==> src/rtl/sc_shiftout_pkg.sv <==
// sc_shiftout_pkg
// Shared definitions for the serial output stage:
//   - state_t       : 2-bit FSM state encoding (IDLE, SETUP, CLKHI, LATCH)
//   - divcnt_width  : width of the serial-clock divider counter for a CLKDIV
package sc_shiftout_pkg;

  typedef enum logic [1:0] {
    IDLE  = 2'd0,
    SETUP = 2'd1,
    CLKHI = 2'd2,
    LATCH = 2'd3
  } state_t;

  // Divider counter width: $clog2(CLKDIV), never less than one bit.
  function automatic int divcnt_width(input int clkdiv);
    return (clkdiv > 1) ? $clog2(clkdiv) : 1;
  endfunction

endpackage

==> src/rtl/sc_shiftout_if.sv <==
// sc_shiftout_if
// Bundles the start/data request side and the serial clock/data/latch/busy
// side of the serial output stage.
//   master : drives start_InLow and data_InBUS, observes the serial outputs
//   slave  : the shift-out stage itself
interface sc_shiftout_if #(
  parameter int DATAWIDTH_BUS = 8
);

  logic                     SC_SHIFTOUT_start_InLow;
  logic [DATAWIDTH_BUS-1:0] SC_SHIFTOUT_data_InBUS;
  logic                     SC_SHIFTOUT_sclk_Out;
  logic                     SC_SHIFTOUT_sdata_Out;
  logic                     SC_SHIFTOUT_latch_Out;
  logic                     SC_SHIFTOUT_busy_Out;

  modport master (
    output SC_SHIFTOUT_start_InLow,
    output SC_SHIFTOUT_data_InBUS,
    input  SC_SHIFTOUT_sclk_Out,
    input  SC_SHIFTOUT_sdata_Out,
    input  SC_SHIFTOUT_latch_Out,
    input  SC_SHIFTOUT_busy_Out
  );

  modport slave (
    input  SC_SHIFTOUT_start_InLow,
    input  SC_SHIFTOUT_data_InBUS,
    output SC_SHIFTOUT_sclk_Out,
    output SC_SHIFTOUT_sdata_Out,
    output SC_SHIFTOUT_latch_Out,
    output SC_SHIFTOUT_busy_Out
  );

endinterface

==> src/rtl/sc_shiftout_tick.sv <==
// sc_shiftout_tick
// Serial-clock divider. Counts system clocks within one FSM state and flags
// the last cycle of that state's CLKDIV-cycle dwell.
//   clk   : system clock
//   rst_n : synchronous active-low reset
//   clr   : restart the count (asserted on every state entry)
//   tick  : high while the count equals CLKDIV-1
module sc_shiftout_tick
  import sc_shiftout_pkg::*;
#(
  parameter int CLKDIV = 4
) (
  input  logic clk,
  input  logic rst_n,
  input  logic clr,
  output logic tick
);

  localparam int              DIVW = divcnt_width(CLKDIV);
  localparam logic [DIVW-1:0] LAST = DIVW'(CLKDIV - 1);

  logic [DIVW-1:0] divcnt_q;
  logic [DIVW-1:0] divcnt_d;

  // Next divider count: restart on clear, saturate at the last count.
  always_comb begin
    divcnt_d = divcnt_q;
    if (clr) begin
      divcnt_d = '0;
    end else if (divcnt_q != LAST) begin
      divcnt_d = divcnt_q + DIVW'(1);
    end else begin
      divcnt_d = divcnt_q;
    end
  end

  // Divider count register with synchronous reset.
  always_ff @(posedge clk) begin
    if (!rst_n) begin
      divcnt_q <= '0;
    end else begin
      divcnt_q <= divcnt_d;
    end
  end

  assign tick = (divcnt_q == LAST);

endmodule

==> src/rtl/sc_shiftout.sv <==
// sc_shiftout
// Captures a parallel word on a falling edge of an active-low start request
// and shifts it out MSB-first on a clock/data/latch triple for a
// 74HC595-style shift register, then pulses the latch strobe.
//   SC_SHIFTOUT_CLOCK_50    : system clock, rising edge
//   SC_SHIFTOUT_RESET_InLow : synchronous active-low reset
//   bus (slave)             : start_InLow, data_InBUS in; sclk, sdata,
//                             latch, busy out (all outputs registered)
module sc_shiftout
  import sc_shiftout_pkg::*;
#(
  parameter int DATAWIDTH_BUS = 8,
  parameter int CLKDIV        = 4
) (
  input  logic          SC_SHIFTOUT_CLOCK_50,
  input  logic          SC_SHIFTOUT_RESET_InLow,
  sc_shiftout_if.slave  bus
);

  localparam int             BCW      = $clog2(DATAWIDTH_BUS);
  localparam logic [BCW-1:0] LAST_BIT = BCW'(DATAWIDTH_BUS - 1);

  state_t                   state_q, state_d;
  logic [DATAWIDTH_BUS-1:0] shreg_q, shreg_d;
  logic [BCW-1:0]           bitcnt_q, bitcnt_d;
  logic                     hist_q, hist_d;
  logic                     sclk_q, sclk_d;
  logic                     sdata_q, sdata_d;
  logic                     latch_q, latch_d;
  logic                     busy_q, busy_d;
  logic                     trigger_s;
  logic                     tick_s;
  logic                     clr_s;

  // A falling start edge only counts once the busy flag has dropped, so the
  // controller always sees busy low for at least one cycle between words.
  assign trigger_s = (state_q == IDLE) && hist_q && !bus.SC_SHIFTOUT_start_InLow && !busy_q;

  // Divider restarts on every state change and is held clear while idle.
  assign clr_s = (state_d != state_q) || (state_q == IDLE);

  sc_shiftout_tick #(
    .CLKDIV (CLKDIV)
  ) u_tick (
    .clk   (SC_SHIFTOUT_CLOCK_50),
    .rst_n (SC_SHIFTOUT_RESET_InLow),
    .clr   (clr_s),
    .tick  (tick_s)
  );

  // FSM state register.
  always_ff @(posedge SC_SHIFTOUT_CLOCK_50) begin
    if (!SC_SHIFTOUT_RESET_InLow) begin
      state_q <= IDLE;
    end else begin
      state_q <= state_d;
    end
  end

  // FSM next-state logic.
  always_comb begin
    state_d = state_q;
    case (state_q)
      IDLE: begin
        if (trigger_s) state_d = SETUP;
        else           state_d = IDLE;
      end
      SETUP: begin
        if (tick_s) state_d = CLKHI;
        else        state_d = SETUP;
      end
      CLKHI: begin
        if (tick_s) begin
          if (bitcnt_q == LAST_BIT) state_d = LATCH;
          else                      state_d = SETUP;
        end else begin
          state_d = CLKHI;
        end
      end
      LATCH: begin
        if (tick_s) state_d = IDLE;
        else        state_d = LATCH;
      end
      default: state_d = IDLE;
    endcase
  end

  // Datapath: start history, word capture, left shift and bit count.
  always_comb begin
    hist_d   = bus.SC_SHIFTOUT_start_InLow;
    shreg_d  = shreg_q;
    bitcnt_d = bitcnt_q;
    if (trigger_s) begin
      shreg_d  = bus.SC_SHIFTOUT_data_InBUS;
      bitcnt_d = '0;
    end else if ((state_q == CLKHI) && tick_s) begin
      shreg_d = {shreg_q[DATAWIDTH_BUS-2:0], 1'b0};
      // The final bit leaves the counter at W-1 rather than wrapping.
      if (bitcnt_q != LAST_BIT) bitcnt_d = bitcnt_q + BCW'(1);
      else                      bitcnt_d = bitcnt_q;
    end else begin
      shreg_d  = shreg_q;
      bitcnt_d = bitcnt_q;
    end
  end

  // FSM output decode; results are registered one cycle behind the state.
  always_comb begin
    sclk_d  = 1'b0;
    sdata_d = 1'b0;
    latch_d = 1'b0;
    busy_d  = 1'b0;
    case (state_q)
      IDLE: begin
        busy_d = 1'b0;
      end
      SETUP: begin
        sdata_d = shreg_q[DATAWIDTH_BUS-1];
        busy_d  = 1'b1;
      end
      CLKHI: begin
        sclk_d  = 1'b1;
        sdata_d = shreg_q[DATAWIDTH_BUS-1];
        busy_d  = 1'b1;
      end
      LATCH: begin
        latch_d = 1'b1;
        busy_d  = 1'b1;
      end
      default: begin
        busy_d = 1'b0;
      end
    endcase
  end

  // Datapath and output registers with synchronous reset.
  always_ff @(posedge SC_SHIFTOUT_CLOCK_50) begin
    if (!SC_SHIFTOUT_RESET_InLow) begin
      shreg_q  <= '0;
      bitcnt_q <= '0;
      hist_q   <= 1'b1;
      sclk_q   <= 1'b0;
      sdata_q  <= 1'b0;
      latch_q  <= 1'b0;
      busy_q   <= 1'b0;
    end else begin
      shreg_q  <= shreg_d;
      bitcnt_q <= bitcnt_d;
      hist_q   <= hist_d;
      sclk_q   <= sclk_d;
      sdata_q  <= sdata_d;
      latch_q  <= latch_d;
      busy_q   <= busy_d;
    end
  end

  assign bus.SC_SHIFTOUT_sclk_Out  = sclk_q;
  assign bus.SC_SHIFTOUT_sdata_Out = sdata_q;
  assign bus.SC_SHIFTOUT_latch_Out = latch_q;
  assign bus.SC_SHIFTOUT_busy_Out  = busy_q;

endmodule

==> src/flat_wrapper.sv <==
// flat-port wrapper written by rule: the top's interface ports become plain ports
module sc_shiftout_flat import sc_shiftout_pkg::*;
#(
  parameter int DATAWIDTH_BUS = 8,
  parameter int CLKDIV        = 4
)
  (SC_SHIFTOUT_CLOCK_50, SC_SHIFTOUT_RESET_InLow, bus_SC_SHIFTOUT_start_InLow, bus_SC_SHIFTOUT_data_InBUS, bus_SC_SHIFTOUT_sclk_Out, bus_SC_SHIFTOUT_sdata_Out, bus_SC_SHIFTOUT_latch_Out, bus_SC_SHIFTOUT_busy_Out);
  sc_shiftout_if #(.DATAWIDTH_BUS(DATAWIDTH_BUS)) bus_i ();
  input  logic SC_SHIFTOUT_CLOCK_50;
  input  logic SC_SHIFTOUT_RESET_InLow;
  input wire logic [$bits(bus_i.SC_SHIFTOUT_start_InLow)-1:0] bus_SC_SHIFTOUT_start_InLow;
  input wire logic [$bits(bus_i.SC_SHIFTOUT_data_InBUS)-1:0] bus_SC_SHIFTOUT_data_InBUS;
  output wire logic [$bits(bus_i.SC_SHIFTOUT_sclk_Out)-1:0] bus_SC_SHIFTOUT_sclk_Out;
  output wire logic [$bits(bus_i.SC_SHIFTOUT_sdata_Out)-1:0] bus_SC_SHIFTOUT_sdata_Out;
  output wire logic [$bits(bus_i.SC_SHIFTOUT_latch_Out)-1:0] bus_SC_SHIFTOUT_latch_Out;
  output wire logic [$bits(bus_i.SC_SHIFTOUT_busy_Out)-1:0] bus_SC_SHIFTOUT_busy_Out;
  assign bus_i.SC_SHIFTOUT_start_InLow = bus_SC_SHIFTOUT_start_InLow;
  assign bus_i.SC_SHIFTOUT_data_InBUS = bus_SC_SHIFTOUT_data_InBUS;
  assign bus_SC_SHIFTOUT_sclk_Out = bus_i.SC_SHIFTOUT_sclk_Out;
  assign bus_SC_SHIFTOUT_sdata_Out = bus_i.SC_SHIFTOUT_sdata_Out;
  assign bus_SC_SHIFTOUT_latch_Out = bus_i.SC_SHIFTOUT_latch_Out;
  assign bus_SC_SHIFTOUT_busy_Out = bus_i.SC_SHIFTOUT_busy_Out;
  sc_shiftout #(.DATAWIDTH_BUS(DATAWIDTH_BUS), .CLKDIV(CLKDIV)) u_core (.SC_SHIFTOUT_CLOCK_50(SC_SHIFTOUT_CLOCK_50), .SC_SHIFTOUT_RESET_InLow(SC_SHIFTOUT_RESET_InLow), .bus(bus_i));
endmodule
==> config.mk <==
export PLATFORM = asap7
export DESIGN_NAME = sc_shiftout_flat
export DESIGN_NICKNAME = d
export VERILOG_FILES = /design/src/rtl/sc_shiftout_pkg.sv /design/src/rtl/sc_shiftout_if.sv /design/src/rtl/sc_shiftout_tick.sv /design/src/rtl/sc_shiftout.sv /design/src/flat_wrapper.sv
export SDC_FILE = /design/constraint.sdc
export NUM_CORES = 1
export LEC_CHECK = 0
export ABC_CLOCK_PERIOD_IN_PS = 340
export BUFFER_PORTS_ARGS = -buffer_cell BUFx4_ASAP7_75t_R
export CORE_UTILIZATION = 48
export CORNER = WC
export DETAILED_ROUTE_END_ITERATION = 6
export PLACE_DENSITY = 0.77
export SLEW_MARGIN = 5
export SYNTH_ARGS = -nofsm -noshare
export SYNTH_HDL_FRONTEND = slang
export SYNTH_SLANG_ARGS = --single-unit
export TNS_END_PERCENT = 10
==> constraint.sdc <==
# times in ps, capacitances in fF
create_clock -name SC_SHIFTOUT_CLOCK_50 -period 340 [get_ports SC_SHIFTOUT_CLOCK_50]
set_input_delay 0 -clock SC_SHIFTOUT_CLOCK_50 [delete_from_list [all_inputs] [get_ports SC_SHIFTOUT_CLOCK_50]]
set_output_delay 0 -clock SC_SHIFTOUT_CLOCK_50 [all_outputs]
set_load 1 [all_outputs]
# Yosys cells after proc, flatten, opt, wreduce, memory -nomap -nowiden
# Index checks and enable logic that the tools add are counted.
[op_classes]
addsub = 2
eq_ne = 8
n_mux = 11
bitwise_logic = 1
n_reduce_logical = 15
[op_table]
columns = ["operator", "count"]
rows = [
  ["two-way mux 8 bit", 2],
  ["two-way mux 2 bit", 4],
  ["case mux 2 bit (4 select lines)", 1],
  ["== test 2 bit, second input constant", 3],
  ["OR reduction 2 bit", 3],
  ["logical AND 1 bit", 4],
  ["AND reduction 2 bit", 2],
  ["adder 3 x 1 -> 3 bit, second input constant", 1],
  ["== test 3 bit, second input constant", 1],
  ["two-way mux 1 bit", 3],
  ["!= test 3 bit, second input constant", 1],
  ["OR reduction 3 bit", 1],
  ["adder 2 x 1 -> 2 bit, second input constant", 1],
  ["== test 2 x 1 -> 1 bit, second input constant", 1],
  ["logical NOT 1 bit", 2],
  ["logical NOT 2 bit", 1],
  ["!= test 2 bit", 1],
  ["!= test 2 bit, second input constant", 1],
  ["case mux 1 bit (2 select lines)", 1],
  ["nonzero test 2 bit", 1],
  ["logical OR 1 bit", 1],
  ["inverter 1 bit", 1],
]
[totals]
ff_bits = 20
out_inout_bits = 4

# Logic depth before layout (Yosys ltp)
# Gate-level depths: netlist of the first run.
[depth]
word_depth = 9
depth_mapped = 7

# By module
# From an unflattened synthesis of the first run, not the netlist that was laid out.
[unflattened]
cells_unflattened = 105
hier_area_um2 = 13.822
[by_module_without_submodules]
columns = ["mod", "n_inst", "cells_per_inst", "area_each_um2", "seq_area_each_um2"]
rows = [
  ["sc_shiftout", 1, 95, 12.466, 5.249],
  ["sc_shiftout_tick", 1, 10, 1.356, 0.583],
]

# Least setup slack after synthesis of the first run
# No wires, ideal clock.
[synth_path]
path_kind = "reg2reg"
start = "register u_core.state_q[0]"
end = "register u_core.bitcnt_q[0]"
setup_ps = 7.9
arrival_time_ps = 361.5
required_ps = 332.1
setup_slack_ps = -29.4
stages_incl_launch_ff = 7
synth_period_minus_slack_ps = 369.4
cell_sequence = "DFFHQNx1 > INVx3 > OR4x1 > BUFx6f > OR3x1 > OA211x2 > BUFx6f"
[synth_via]
elab_chain_cells = 5
[synth_rtl]
columns = ["element", "line_no", "rtl"]
rows = [
  ["start: declaration", "sc_shiftout.sv:23", "state_t state_q, state_d;"],
  ["start signal: assignment", "sc_shiftout.sv:56", "state_q <= state_d;"],
  ["logical NOT 2 bit", "sc_shiftout.sv:37", "assign trigger_s = (state_q == IDLE) && hist_q && !bus.SC_SHIFTOUT_start_InLow && !busy_q;"],
  ["logical AND 1 bit (3 in series)", "sc_shiftout.sv:37", ""],
  ["OR reduction 2 bit (no line)", "-", ""],
  ["end signal: assignment", "sc_shiftout.sv:148", "bitcnt_q <= bitcnt_d;"],
  ["end: declaration", "sc_shiftout.sv:25", "logic [BCW-1:0] bitcnt_q, bitcnt_d;"],
]
# Several ways; a longest one is shown, not always the timed one.
# A chain may end at the register's enable or synchronous reset.

# Final worst setup path of the first run
[layout_path]
start = "register u_core.state_q[0]"
end = "register u_core.shreg_q[6]"
[layout_via]
elab_chain_cells = 5
[layout_rtl]
columns = ["element", "line_no", "rtl"]
rows = [
  ["logical NOT 2 bit", "sc_shiftout.sv:37", ""],
  ["logical AND 1 bit (3 in series)", "sc_shiftout.sv:37", ""],
  ["two-way mux 8 bit or nonzero test 2 bit (tied branches)", "-", ""],
  ["end signal: assignment", "sc_shiftout.sv:147", "shreg_q <= shreg_d;"],
  ["end: declaration", "sc_shiftout.sv:24", "logic [DATAWIDTH_BUS-1:0] shreg_q, shreg_d;"],
]
# Several ways; a longest one is shown, not always the timed one.

==> results of run 1 <==
-- synthesized netlist by cell type --
cell and instances:
NOR2x1 4, BUFx3 1, OR4x1 2, INVx1 9, AND3x1 7, AND4x2 1, OR2x2 1, AOI211x1 1
INVx3 1, NAND2x1 16, OA21x2 1, XOR2x2 2, AO32x1 7, AOI21x1 2, OR3x1 3, BUFx6f 2
OA211x2 3, AND2x2 8, OR4x2 1, OAI21x1 1, AND2x4 1, DFFHQNx1 20, BUFx2 11
-- worst min path at each step --
stage                                  startpoint                          endpoint  slack [ps]  depth (start not counted)
detailed placement  bus_SC_SHIFTOUT_data_InBUS[0]                 u_core.shreg_q[0]          58                          3
floorplan           bus_SC_SHIFTOUT_data_InBUS[0]                 u_core.shreg_q[0]          15                          2
global placement    bus_SC_SHIFTOUT_data_InBUS[0]                 u_core.shreg_q[0]          56                          3
finish                    SC_SHIFTOUT_RESET_InLow  u_core.bus.SC_SHIFTOUT_sdata_Out           5                          3
CTS                       SC_SHIFTOUT_RESET_InLow  u_core.bus.SC_SHIFTOUT_sdata_Out           3                          3
global route              SC_SHIFTOUT_RESET_InLow  u_core.bus.SC_SHIFTOUT_sdata_Out         0.4                          3
-- routing by layer --
layer,global-route usage,share of wire
M7,0,0
M4,0.0209,0.082
M3,0.112,0.50
M2,0.115,0.36
M6,0,0
M5,0.0296,0.055
-- power breakdown --
part	switching, W	leakage [nW]	internal, W
Combinational	0.00000627	151	0.00000951
Clock	0.0000175	3.89	0.00000817
Sequential	0.00000173	52.8	0.0000576
Total	0.0000255	208	0.0000753
-- cell usage in the layout, fill, tap and decap left out --
cell      synthesis  layout
AND2x2            8       8
AND2x4            1       1
AND3x1            7       7
AND4x2            1       1
AO32x1            7       7
AOI211x1          1       1
AOI21x1           2       2
BUFx2            11      22
BUFx3             1       2
BUFx4             0      14
DFFHQNx1         20      20
INVx1             9       9
INVx3             1       2
NAND2x1          16      16
NOR2x1            4       4
OA211x2           3       3
OA21x2            1       1
OAI21x1           1       1
OR2x2             1       1
OR3x1             3       3
OR4x1             2       1
OR4x2             1       2
XOR2x2            2       2
-- worst reg2reg max path, stage by stage (launching register included) --
cell,delay (ps)
DFFHQNx1,101
INVx3,17
OR4x2,84
BUFx3,49
NAND2x1,19
AO32x1,38
-- timing repair --
item | in CTS | in global routing
setup endpoints to repair | 0 | 6
resized for setup | 0 | 2
setup buffers | 0 | 1
hold endpoints to repair | 16 | 0
hold buffers | 12 | 0
-- cells by family after synthesis --
group | Yosys count | share of synthesized area
buffers and inverters | 24 | 0.121
xor gates and xnor gates | 2 | 0.0236
AOI/OAI and AO/OA | 15 | 0.132
and+or+nand+nor | 44 | 0.294
DFF | 20 | 0.429
-- flip-flops by register name (all words and copies together), names as in the netlist --
signal,cells
u_core.shreg_q,8
u_core.bitcnt_q,3
u_core.state_q,2
u_core.u_tick.divcnt_q,2
u_core.bus.SC_SHIFTOUT_busy_Out,1
u_core.bus.SC_SHIFTOUT_latch_Out,1
u_core.bus.SC_SHIFTOUT_sclk_Out,1
u_core.bus.SC_SHIFTOUT_sdata_Out,1
u_core.hist_q,1
-- through the flow --
stage           power, W  cell area, um2  std cells  hold slack [ps]
5_1_grt         0.000104            16.8        168            0.361
4_1_cts         0.000101            16.7        167             3.09
3_3_place_gp   0.0000754            15.5        151             55.9
6_report        0.000101            16.8        168             5.19
3_5_place_dp   0.0000756            15.5        151             57.6
2_1_floorplan  0.0000721            13.6        105             14.8
-- area by class of cell --
class	count	area [um2]	area share
multi-input combinational	61	6.12	0.364
sequential	20	5.83	0.347
timing repair buffer	35	2.99	0.178
tap	38	1.11	0.0659
inverter	10	0.467	0.0278
clock buffer	3	0.219	0.0130
clock inverter	1	0.0729	0.00434
==> results.yml, run 1 <==
clock_network:
  clk_pin_slew_ps: 56
  clock_path_buffers: 2
  cts_tree: "built"
  cts_root_buf: "BUFx2"
  numCtsBuffers: 3
  h-tree-depth: 1
  insertion_delay_ps: 70
  cts_sinks: 20
pwr:
  pwr_density_cell_mw_per_mm2: 6010
  p_leak_nw: 208
  vdd_drop_max_mv: 3.21
critical_path:
  cp_cell_sequence: "INVx3, OR4x2, BUFx3, NAND2x1, AO32x1"
  setup.worst_path.class: "reg -> reg"
  cp_slowest_cell: "DFFHQNx1"
  slowest_delay_ps: 101
  r2r_slack_ps: 12
  r2r_cells: 5
  start_kind: "flip-flop"
  critPathCapture: "u_core.shreg_q[6]"
  critPathMaxFanout: 7
  r2r-end: "u_core.shreg_q[6]"
  path_buf_inv: 2
  cp.required_ps: 390
  startpoint: "u_core.state_q[0]"
  crit_arrival_ps: 378
  crit_family: "simple AND/OR/NAND/NOR gates"
  cp-end-kind: "flip-flop"
  worst-path-stages: 5
  r2r-start: "u_core.state_q[0]"
yosys:
  postSynthCellCount: 105
  ys_seq_elements: 20
  ys_top_cells_by_area: "DFFHQNx1, NAND2x1, AO32x1, BUFx2, AND2x2"
  yosysTopAreaCellShare: 0.429
  synth.avg_cell_area_um2: 0.129
  synth.distinct_cells: 23
  syn_area_um2: 13.6
  syn_nets: 116
  seq_area_frac_synth: 0.429
  yosys.area.top_type: "DFFHQNx1"
  yosys_warnings: 1
timing:
  rsz0062_at_grt: "no"
  worst_pin_slew_ps: 140
  worst_slack_ps: 12.1
  period_minus_slack_ps: 328
  fmax_ghz: 3.05
  finalHoldViolations: 0
  final-setup-viol-count: 0
  slew_violations: 0
  period_share: 0.964
  finalSetupTns_ps: 0
  fin_skew_ps: 5.75
  slew_headroom: 0.562
detailed_routing:
  drtPass1Iterations: 2
  wl_m4_um: 18
  drtIter0Drc: 44
  vias_per_cell: 5.67
  vias: 953
  drt_wl_total_um: 219
  antenna_left: 0
  wl_m3_um: 110
  drc: 0
  wire_per_inst_um: 1.30
  wl_m2_um: 78
global_route:
  grt_max_degree: 17
  gr-usage-all-layers: 0.0565
  grt_pass1_wl_um: 372
  grt_pass1_vias: 932
  overflow: 0
die:
  die-area_um2: 53.6
  die_x_um: 7.32
  ioPinCount: 15
  start_util: 0.501
  rows: 19
  fp.dieH_um: 7.32
  core_region_area_um2: 27.1
final_layout:
  final_util: 0.619
  final_layout_size_suffix_gt1_frac: 0.454
  num-fill-cells: 134
  final_nets: 142
  n_antenna_cell: 0
  areaGrowthSynthToFinish_pct: 23.7
run_status:
  status: "finished clean"
place:
  port_buffers: 14
  dp_worst_setup_slack_ps: 10.9
  gp_congestion: 0.471
  hpwl_um: 151
min_path:
  hold_path.class: "in -> reg"
flow_run:
  drv_cap: 0
(Power assumes the default switching activity.)
==> inputs of run 2 (changes only) <==
ABC_CLOCK_PERIOD_IN_PS = 350   (was 340)
BUFFER_PORTS_ARGS = -buffer_cell BUFx2_ASAP7_75t_R   (was -buffer_cell BUFx4_ASAP7_75t_R)
PLACE_DENSITY = 0.74   (was 0.77)
clock period = 350 ps   (was 340 ps; I/O delays follow)
==> run 2 against run 1 <==
  * Sequential share of layout area increased by 0.74 points
  * Worst setup slack got worse by 3.3 ps
  * Hold slack got worse by 4.7 ps
  * Clock skew rose by 4.0 ps
  * Critical path depth stayed put
  * Core utilization fell by 1.3 points
  * Wire length up 1.4%
  * First-iteration DRC count down 82%
  * Power decreased by 3.0%
  * Combinational power fell by 8%
  * Global-route usage about the same
  * Die area stayed put
  * Largest cell class unchanged
==> results.yml, run 2 (synthesis results as in run 1) <==
run_status:
  status: "finished clean"
detailed_routing:
  antenna_left: 0
  drtPass1Iterations: 2
  vias_per_cell: 5.58
  vias: 937
  drc: 0
  drtIter0Drc: 8
  drt_wl_total_um: 222
  wire_per_inst_um: 1.32
final_layout:
  final_util: 0.606
  fin_cells: 168
  seq_area_um2: 5.83
  final_cell_mix: "BUFx2, DFFHQNx1, NAND2x1, INVx1, AND2x2"
  multi_input_area_um2: 6.18
  largest-register: "u_core.shreg_q"
  reg.largest.list: "u_core.shreg_q x8, u_core.bitcnt_q x3"
  n_antenna_cell: 0
  num-fill-cells: 138
  final_nets: 142
  areaGrowthSynthToFinish_pct: 21.1
  largest_reg_flops: 8
  layout_commonest_cell: "BUFx2"
  final_layout_size_suffix_gt1_frac: 0.462
place:
  dp_worst_setup_slack_ps: 10.4
  port_buffers: 14
  gp_congestion: 0.469
  hpwl_um: 149
  placed_cells: 149
clock_network:
  numCtsBuffers: 3
  h-tree-depth: 1
  clk_pin_slew_ps: 62
  insertion_delay_ps: 73
  cts_root_buf: "BUFx2"
  clock_path_buffers: 2
  cts_sinks: 20
  cts_tree: "built"
timing:
  fin_skew_ps: 9.72
  finalHoldViolations: 0
  slew_violations: 0
  rsz0062_at_grt: "no"
  whs_ps: 0.509
  finalSetupTns_ps: 0
  final-setup-viol-count: 0
  period_share: 0.975
  fmax_ghz: 2.93
  period_minus_slack_ps: 341
  worst_slack_ps: 8.81
  worst_pin_slew_ps: 149
  slew_headroom: 0.534
die:
  fp.dieH_um: 7.32
  rows: 19
  start_util: 0.501
  core_region_area_um2: 27.1
  die_x_um: 7.32
  ioPinCount: 15
  die-area_um2: 53.6
pwr:
  vdd_drop_max_mv: 4.32
  p_sw_frac: 0.260
  p_int_w: 0.0000723
  p_clk_frac: 0.260
  p_leak_nw: 194
  p_seq_frac: 0.590
  pwr_density_cell_mw_per_mm2: 5950
  combPwrFrac: 0.150
  p_sw_w: 0.0000255
global_route:
  grt_pass1_vias: 904
  grt_pass1_wl_um: 377
  grt_max_degree: 17
  gr-usage-all-layers: 0.0564
  overflow: 0
min_path:
  hold_path.class: "in -> reg"
critical_path:
  setup.worst_path.class: "reg -> reg"
  crit_arrival_ps: 409
  start_kind: "flip-flop"
  cp.required_ps: 418
  cp-end-kind: "flip-flop"
  critPathMaxFanout: 9
flow_run:
  drv_cap: 0
==> run 2: cell count changes in the layout (fill, tap and decap cells not counted) <==
cell and delta:
NAND2x1 -1, BUFx4 -14, BUFx2 +14, NAND2x2 +1
==> run 2: power by group through the flow <==
stage          combinational (W)  sequential, W  clock (W)
2_1_floorplan         0.00000984      0.0000602          0
3_3_place_gp           0.0000118      0.0000600          0
3_5_place_dp           0.0000120      0.0000600          0
4_1_cts                0.0000138      0.0000578  0.0000253
5_1_grt                0.0000154      0.0000580  0.0000270
6_report               0.0000147      0.0000578  0.0000254
==> run 2: final cells by class <==
class	instances	share of cell area
Clock inverter	1	0.00443
Sequential cell	20	0.354
Inverter	10	0.0283
Clock buffer	3	0.0133
Timing Repair Buffer	35	0.157
Multi-Input combinational cell	61	0.376
Tap cell	38	0.0673
==> run 2: final timing paths <==
| check | depth (start not counted) | startpoint | end | slack (ps) |
|---|---|---|---|---|
| max | 5 | u_core.state_q[0] | u_core.bitcnt_q[0] | 9 |
| min | 3 | SC_SHIFTOUT_RESET_InLow | u_core.u_tick.divcnt_q[1] | 0.5 |
| max reg2reg | 5 | u_core.state_q[0] | u_core.bitcnt_q[0] | 9 |
| min reg2reg | 2 | u_core.shreg_q[7] | u_core.bus.SC_SHIFTOUT_sdata_Out | 93 |
==> run 2: metal layers <==
metal	global-route usage	up-vias	wire [um]	share of wire
M4	0.0274	10	16	0.072
M3	0.107	42	101	0.45
M7	0	-	0	0
M1	-	391	-	-
M2	0.121	494	91	0.41
M6	0	0	0	0
M5	0.0230	0	12	0.054
==> run 2: metrics by stage <==
step | total power [W] | instance area (um2)
after global routing | 0.000100 | 16.5
after floorplan | 0.0000701 | 13.6
after CTS | 0.0000969 | 16.2
after detailed placement | 0.0000720 | 15.0
after global placement | 0.0000718 | 15.0
final | 0.0000980 | 16.5
==> run 2: what timing repair did <==
action | 4_1_cts | 5_1_grt
resized for setup | 1 | 2
hold buffers | 12 | 1
endpoints found under the hold margin | 17 | 1
pin swaps | 0 | 1
setup buffers | 0 | 2
setup endpoints to repair | 2 | 4
cloned | 0 | 0
==> run 2: critical path, stage by stage (launching register included) <==
cell,delay [ps]
DFFHQNx1,104
BUFx3,45
NAND2x2,19
OR4x1,67
AND2x4,41
OA211x2,59
==> inputs of run 3 (changes only) <==
MAX_ROUTING_LAYER = M5   (was not set)
==> run 3 against run 2 <==
  * Worst setup slack gained 1.0 ps
  * Global-route usage grew 1.6 points
  * Hold slack gained 4.9 ps
  * Core utilization shrank 0.86 points
  * First-iteration DRC count grew to 3.4 times the previous value
  * Fmax grew 0.30%
  * Final area shrank 1.4%
  * Clock power grew 6%
  * Sequential cell count is the same
  * Clock skew shrank 3.6 ps
  * Sequential power is essentially flat
  * Cell count shrank 1.8%
==> results.yml, run 3 (synthesis results as in run 1) <==
timing:
  period_minus_slack_ps: 340
  final-setup-viol-count: 0
  slew_headroom: 0.542
  period_share: 0.972
  worst_pin_slew_ps: 147
  finalHoldViolations: 0
  slew_violations: 0
  whs_ps: 5.37
  fin_skew_ps: 6.15
  fmax_ghz: 2.94
  rsz0062_at_grt: "no"
pwr:
  vdd_drop_max_mv: 4.45
  power.total_w: 0.0000983
  p_leak_nw: 190
  pwr_density_cell_mw_per_mm2: 6060
die:
  rows: 19
  ioPinCount: 15
  start_util: 0.501
  die_x_um: 7.32
  die-area_um2: 53.6
  fp.dieH_um: 7.32
  core_region_area_um2: 27.1
final_layout:
  fin_cells: 165
  largest-register: "u_core.shreg_q"
  areaGrowthSynthToFinish_pct: 19.4
  final_util: 0.598
  layout_commonest_cell: "BUFx2"
  seq_area_um2: 5.83
  final_cell_mix: "BUFx2, DFFHQNx1, NAND2x1, INVx1, AND2x2"
  final_area_um2: 16.2
  reg.largest.list: "u_core.shreg_q x8, u_core.bitcnt_q x3"
  multi_input_area_um2: 6.12
  n_antenna_cell: 0
  num-fill-cells: 147
  final_nets: 139
  largest_reg_flops: 8
  final_layout_size_suffix_gt1_frac: 0.441
critical_path:
  start_kind: "flip-flop"
  crit_arrival_ps: 407
  cp.required_ps: 417
  cp-end-kind: "flip-flop"
  setup.worst_path.class: "reg -> reg"
  critPathMaxFanout: 9
detailed_routing:
  drtPass1Iterations: 2
  drtIter0Drc: 27
  vias: 886
  wl_m3_um: 95
  antenna_left: 0
  drc: 0
  drt_wl_total_um: 206
  highest-signal-layer: "M5"
  wire_per_inst_um: 1.25
  wl_m4_um: 18
  wl_m2_um: 81
  vias_per_cell: 5.37
clock_network:
  numCtsBuffers: 3
  cts_root_buf: "BUFx2"
  clk_pin_slew_ps: 52
  cts_sinks: 20
  h-tree-depth: 1
  insertion_delay_ps: 68
  cts_tree: "built"
  clock_path_buffers: 2
flow_run:
  drv_cap: 0
global_route:
  grt_pass1_wl_um: 372
  overflow: 0
  gr-usage-all-layers: 0.0724
  grt_pass1_vias: 896
  grt_max_degree: 17
place:
  placed_cells: 149
  hpwl_um: 144
  post_dp_cell_area_um2: 15.0
  port_buffers: 14
  gp_congestion: 0.505
min_path:
  hold_path.class: "in -> reg"
run_status:
  status: "finished clean"
## run 3: cell count changes in the layout (fill, tap and decap cells not counted), sizes merged
cell | previous run | this run
BUF | 38 | 36
INV | 11 | 10
## run 3: final cells by class
type	count	area share
tap	38	0.0683
multi-input combinational	61	0.377
timing repair buffer	32	0.146
inverter	10	0.0288
sequential	20	0.359
clock buffer	4	0.0207
## run 3: repair_timing
action,in CTS,in global routing
gates resized for setup,0,2
hold buffers,12,0
endpoints found under the setup margin,0,6
hold endpoints to repair,16,0
setup buffers,0,0
## run 3: critical path: stages (launching register included)
cell and delay, ps:
DFFHQNx1 100, BUFx3 44, NAND2x1 24, OR4x1 70, AND2x4 41, OA211x2 58
## run 3: path summary, 6_finish.rpt
| path | from | end | slack [ps] | cells after the start |
|---|---|---|---|---|
| max | u_core.state_q[0] | u_core.bitcnt_q[1] | 10 | 5 |
| min | SC_SHIFTOUT_RESET_InLow | u_core.u_tick.divcnt_q[1] | 5 | 3 |
| max reg2reg | u_core.state_q[0] | u_core.bitcnt_q[1] | 10 | 5 |
| min reg2reg | u_core.shreg_q[7] | u_core.bus.SC_SHIFTOUT_sdata_Out | 94 | 2 |
## run 3: report_power, final
group,internal [W],switching [W]
logic,0.00000790,0.00000573
registers,0.0000559,0.00000178
clock network,0.0000109,0.0000158
## run 3: through the flow
step / TNS [ps] / worst slack [ps]
CTS: 0 / 6.00
floorplan: -13.8 / -13.8
global route: 0 / 1.93
detailed placement: 0 / 11.8
global placement: 0 / 17.8
finish: 0 / 9.82
## run 3: per-layer routing
layer	GRT usage	up-vias
M4	0.0314	10
M5	0.0222	0
M3	0.100	41
M7	-	-
M1	-	385
M6	-	0
M2	0.121	450
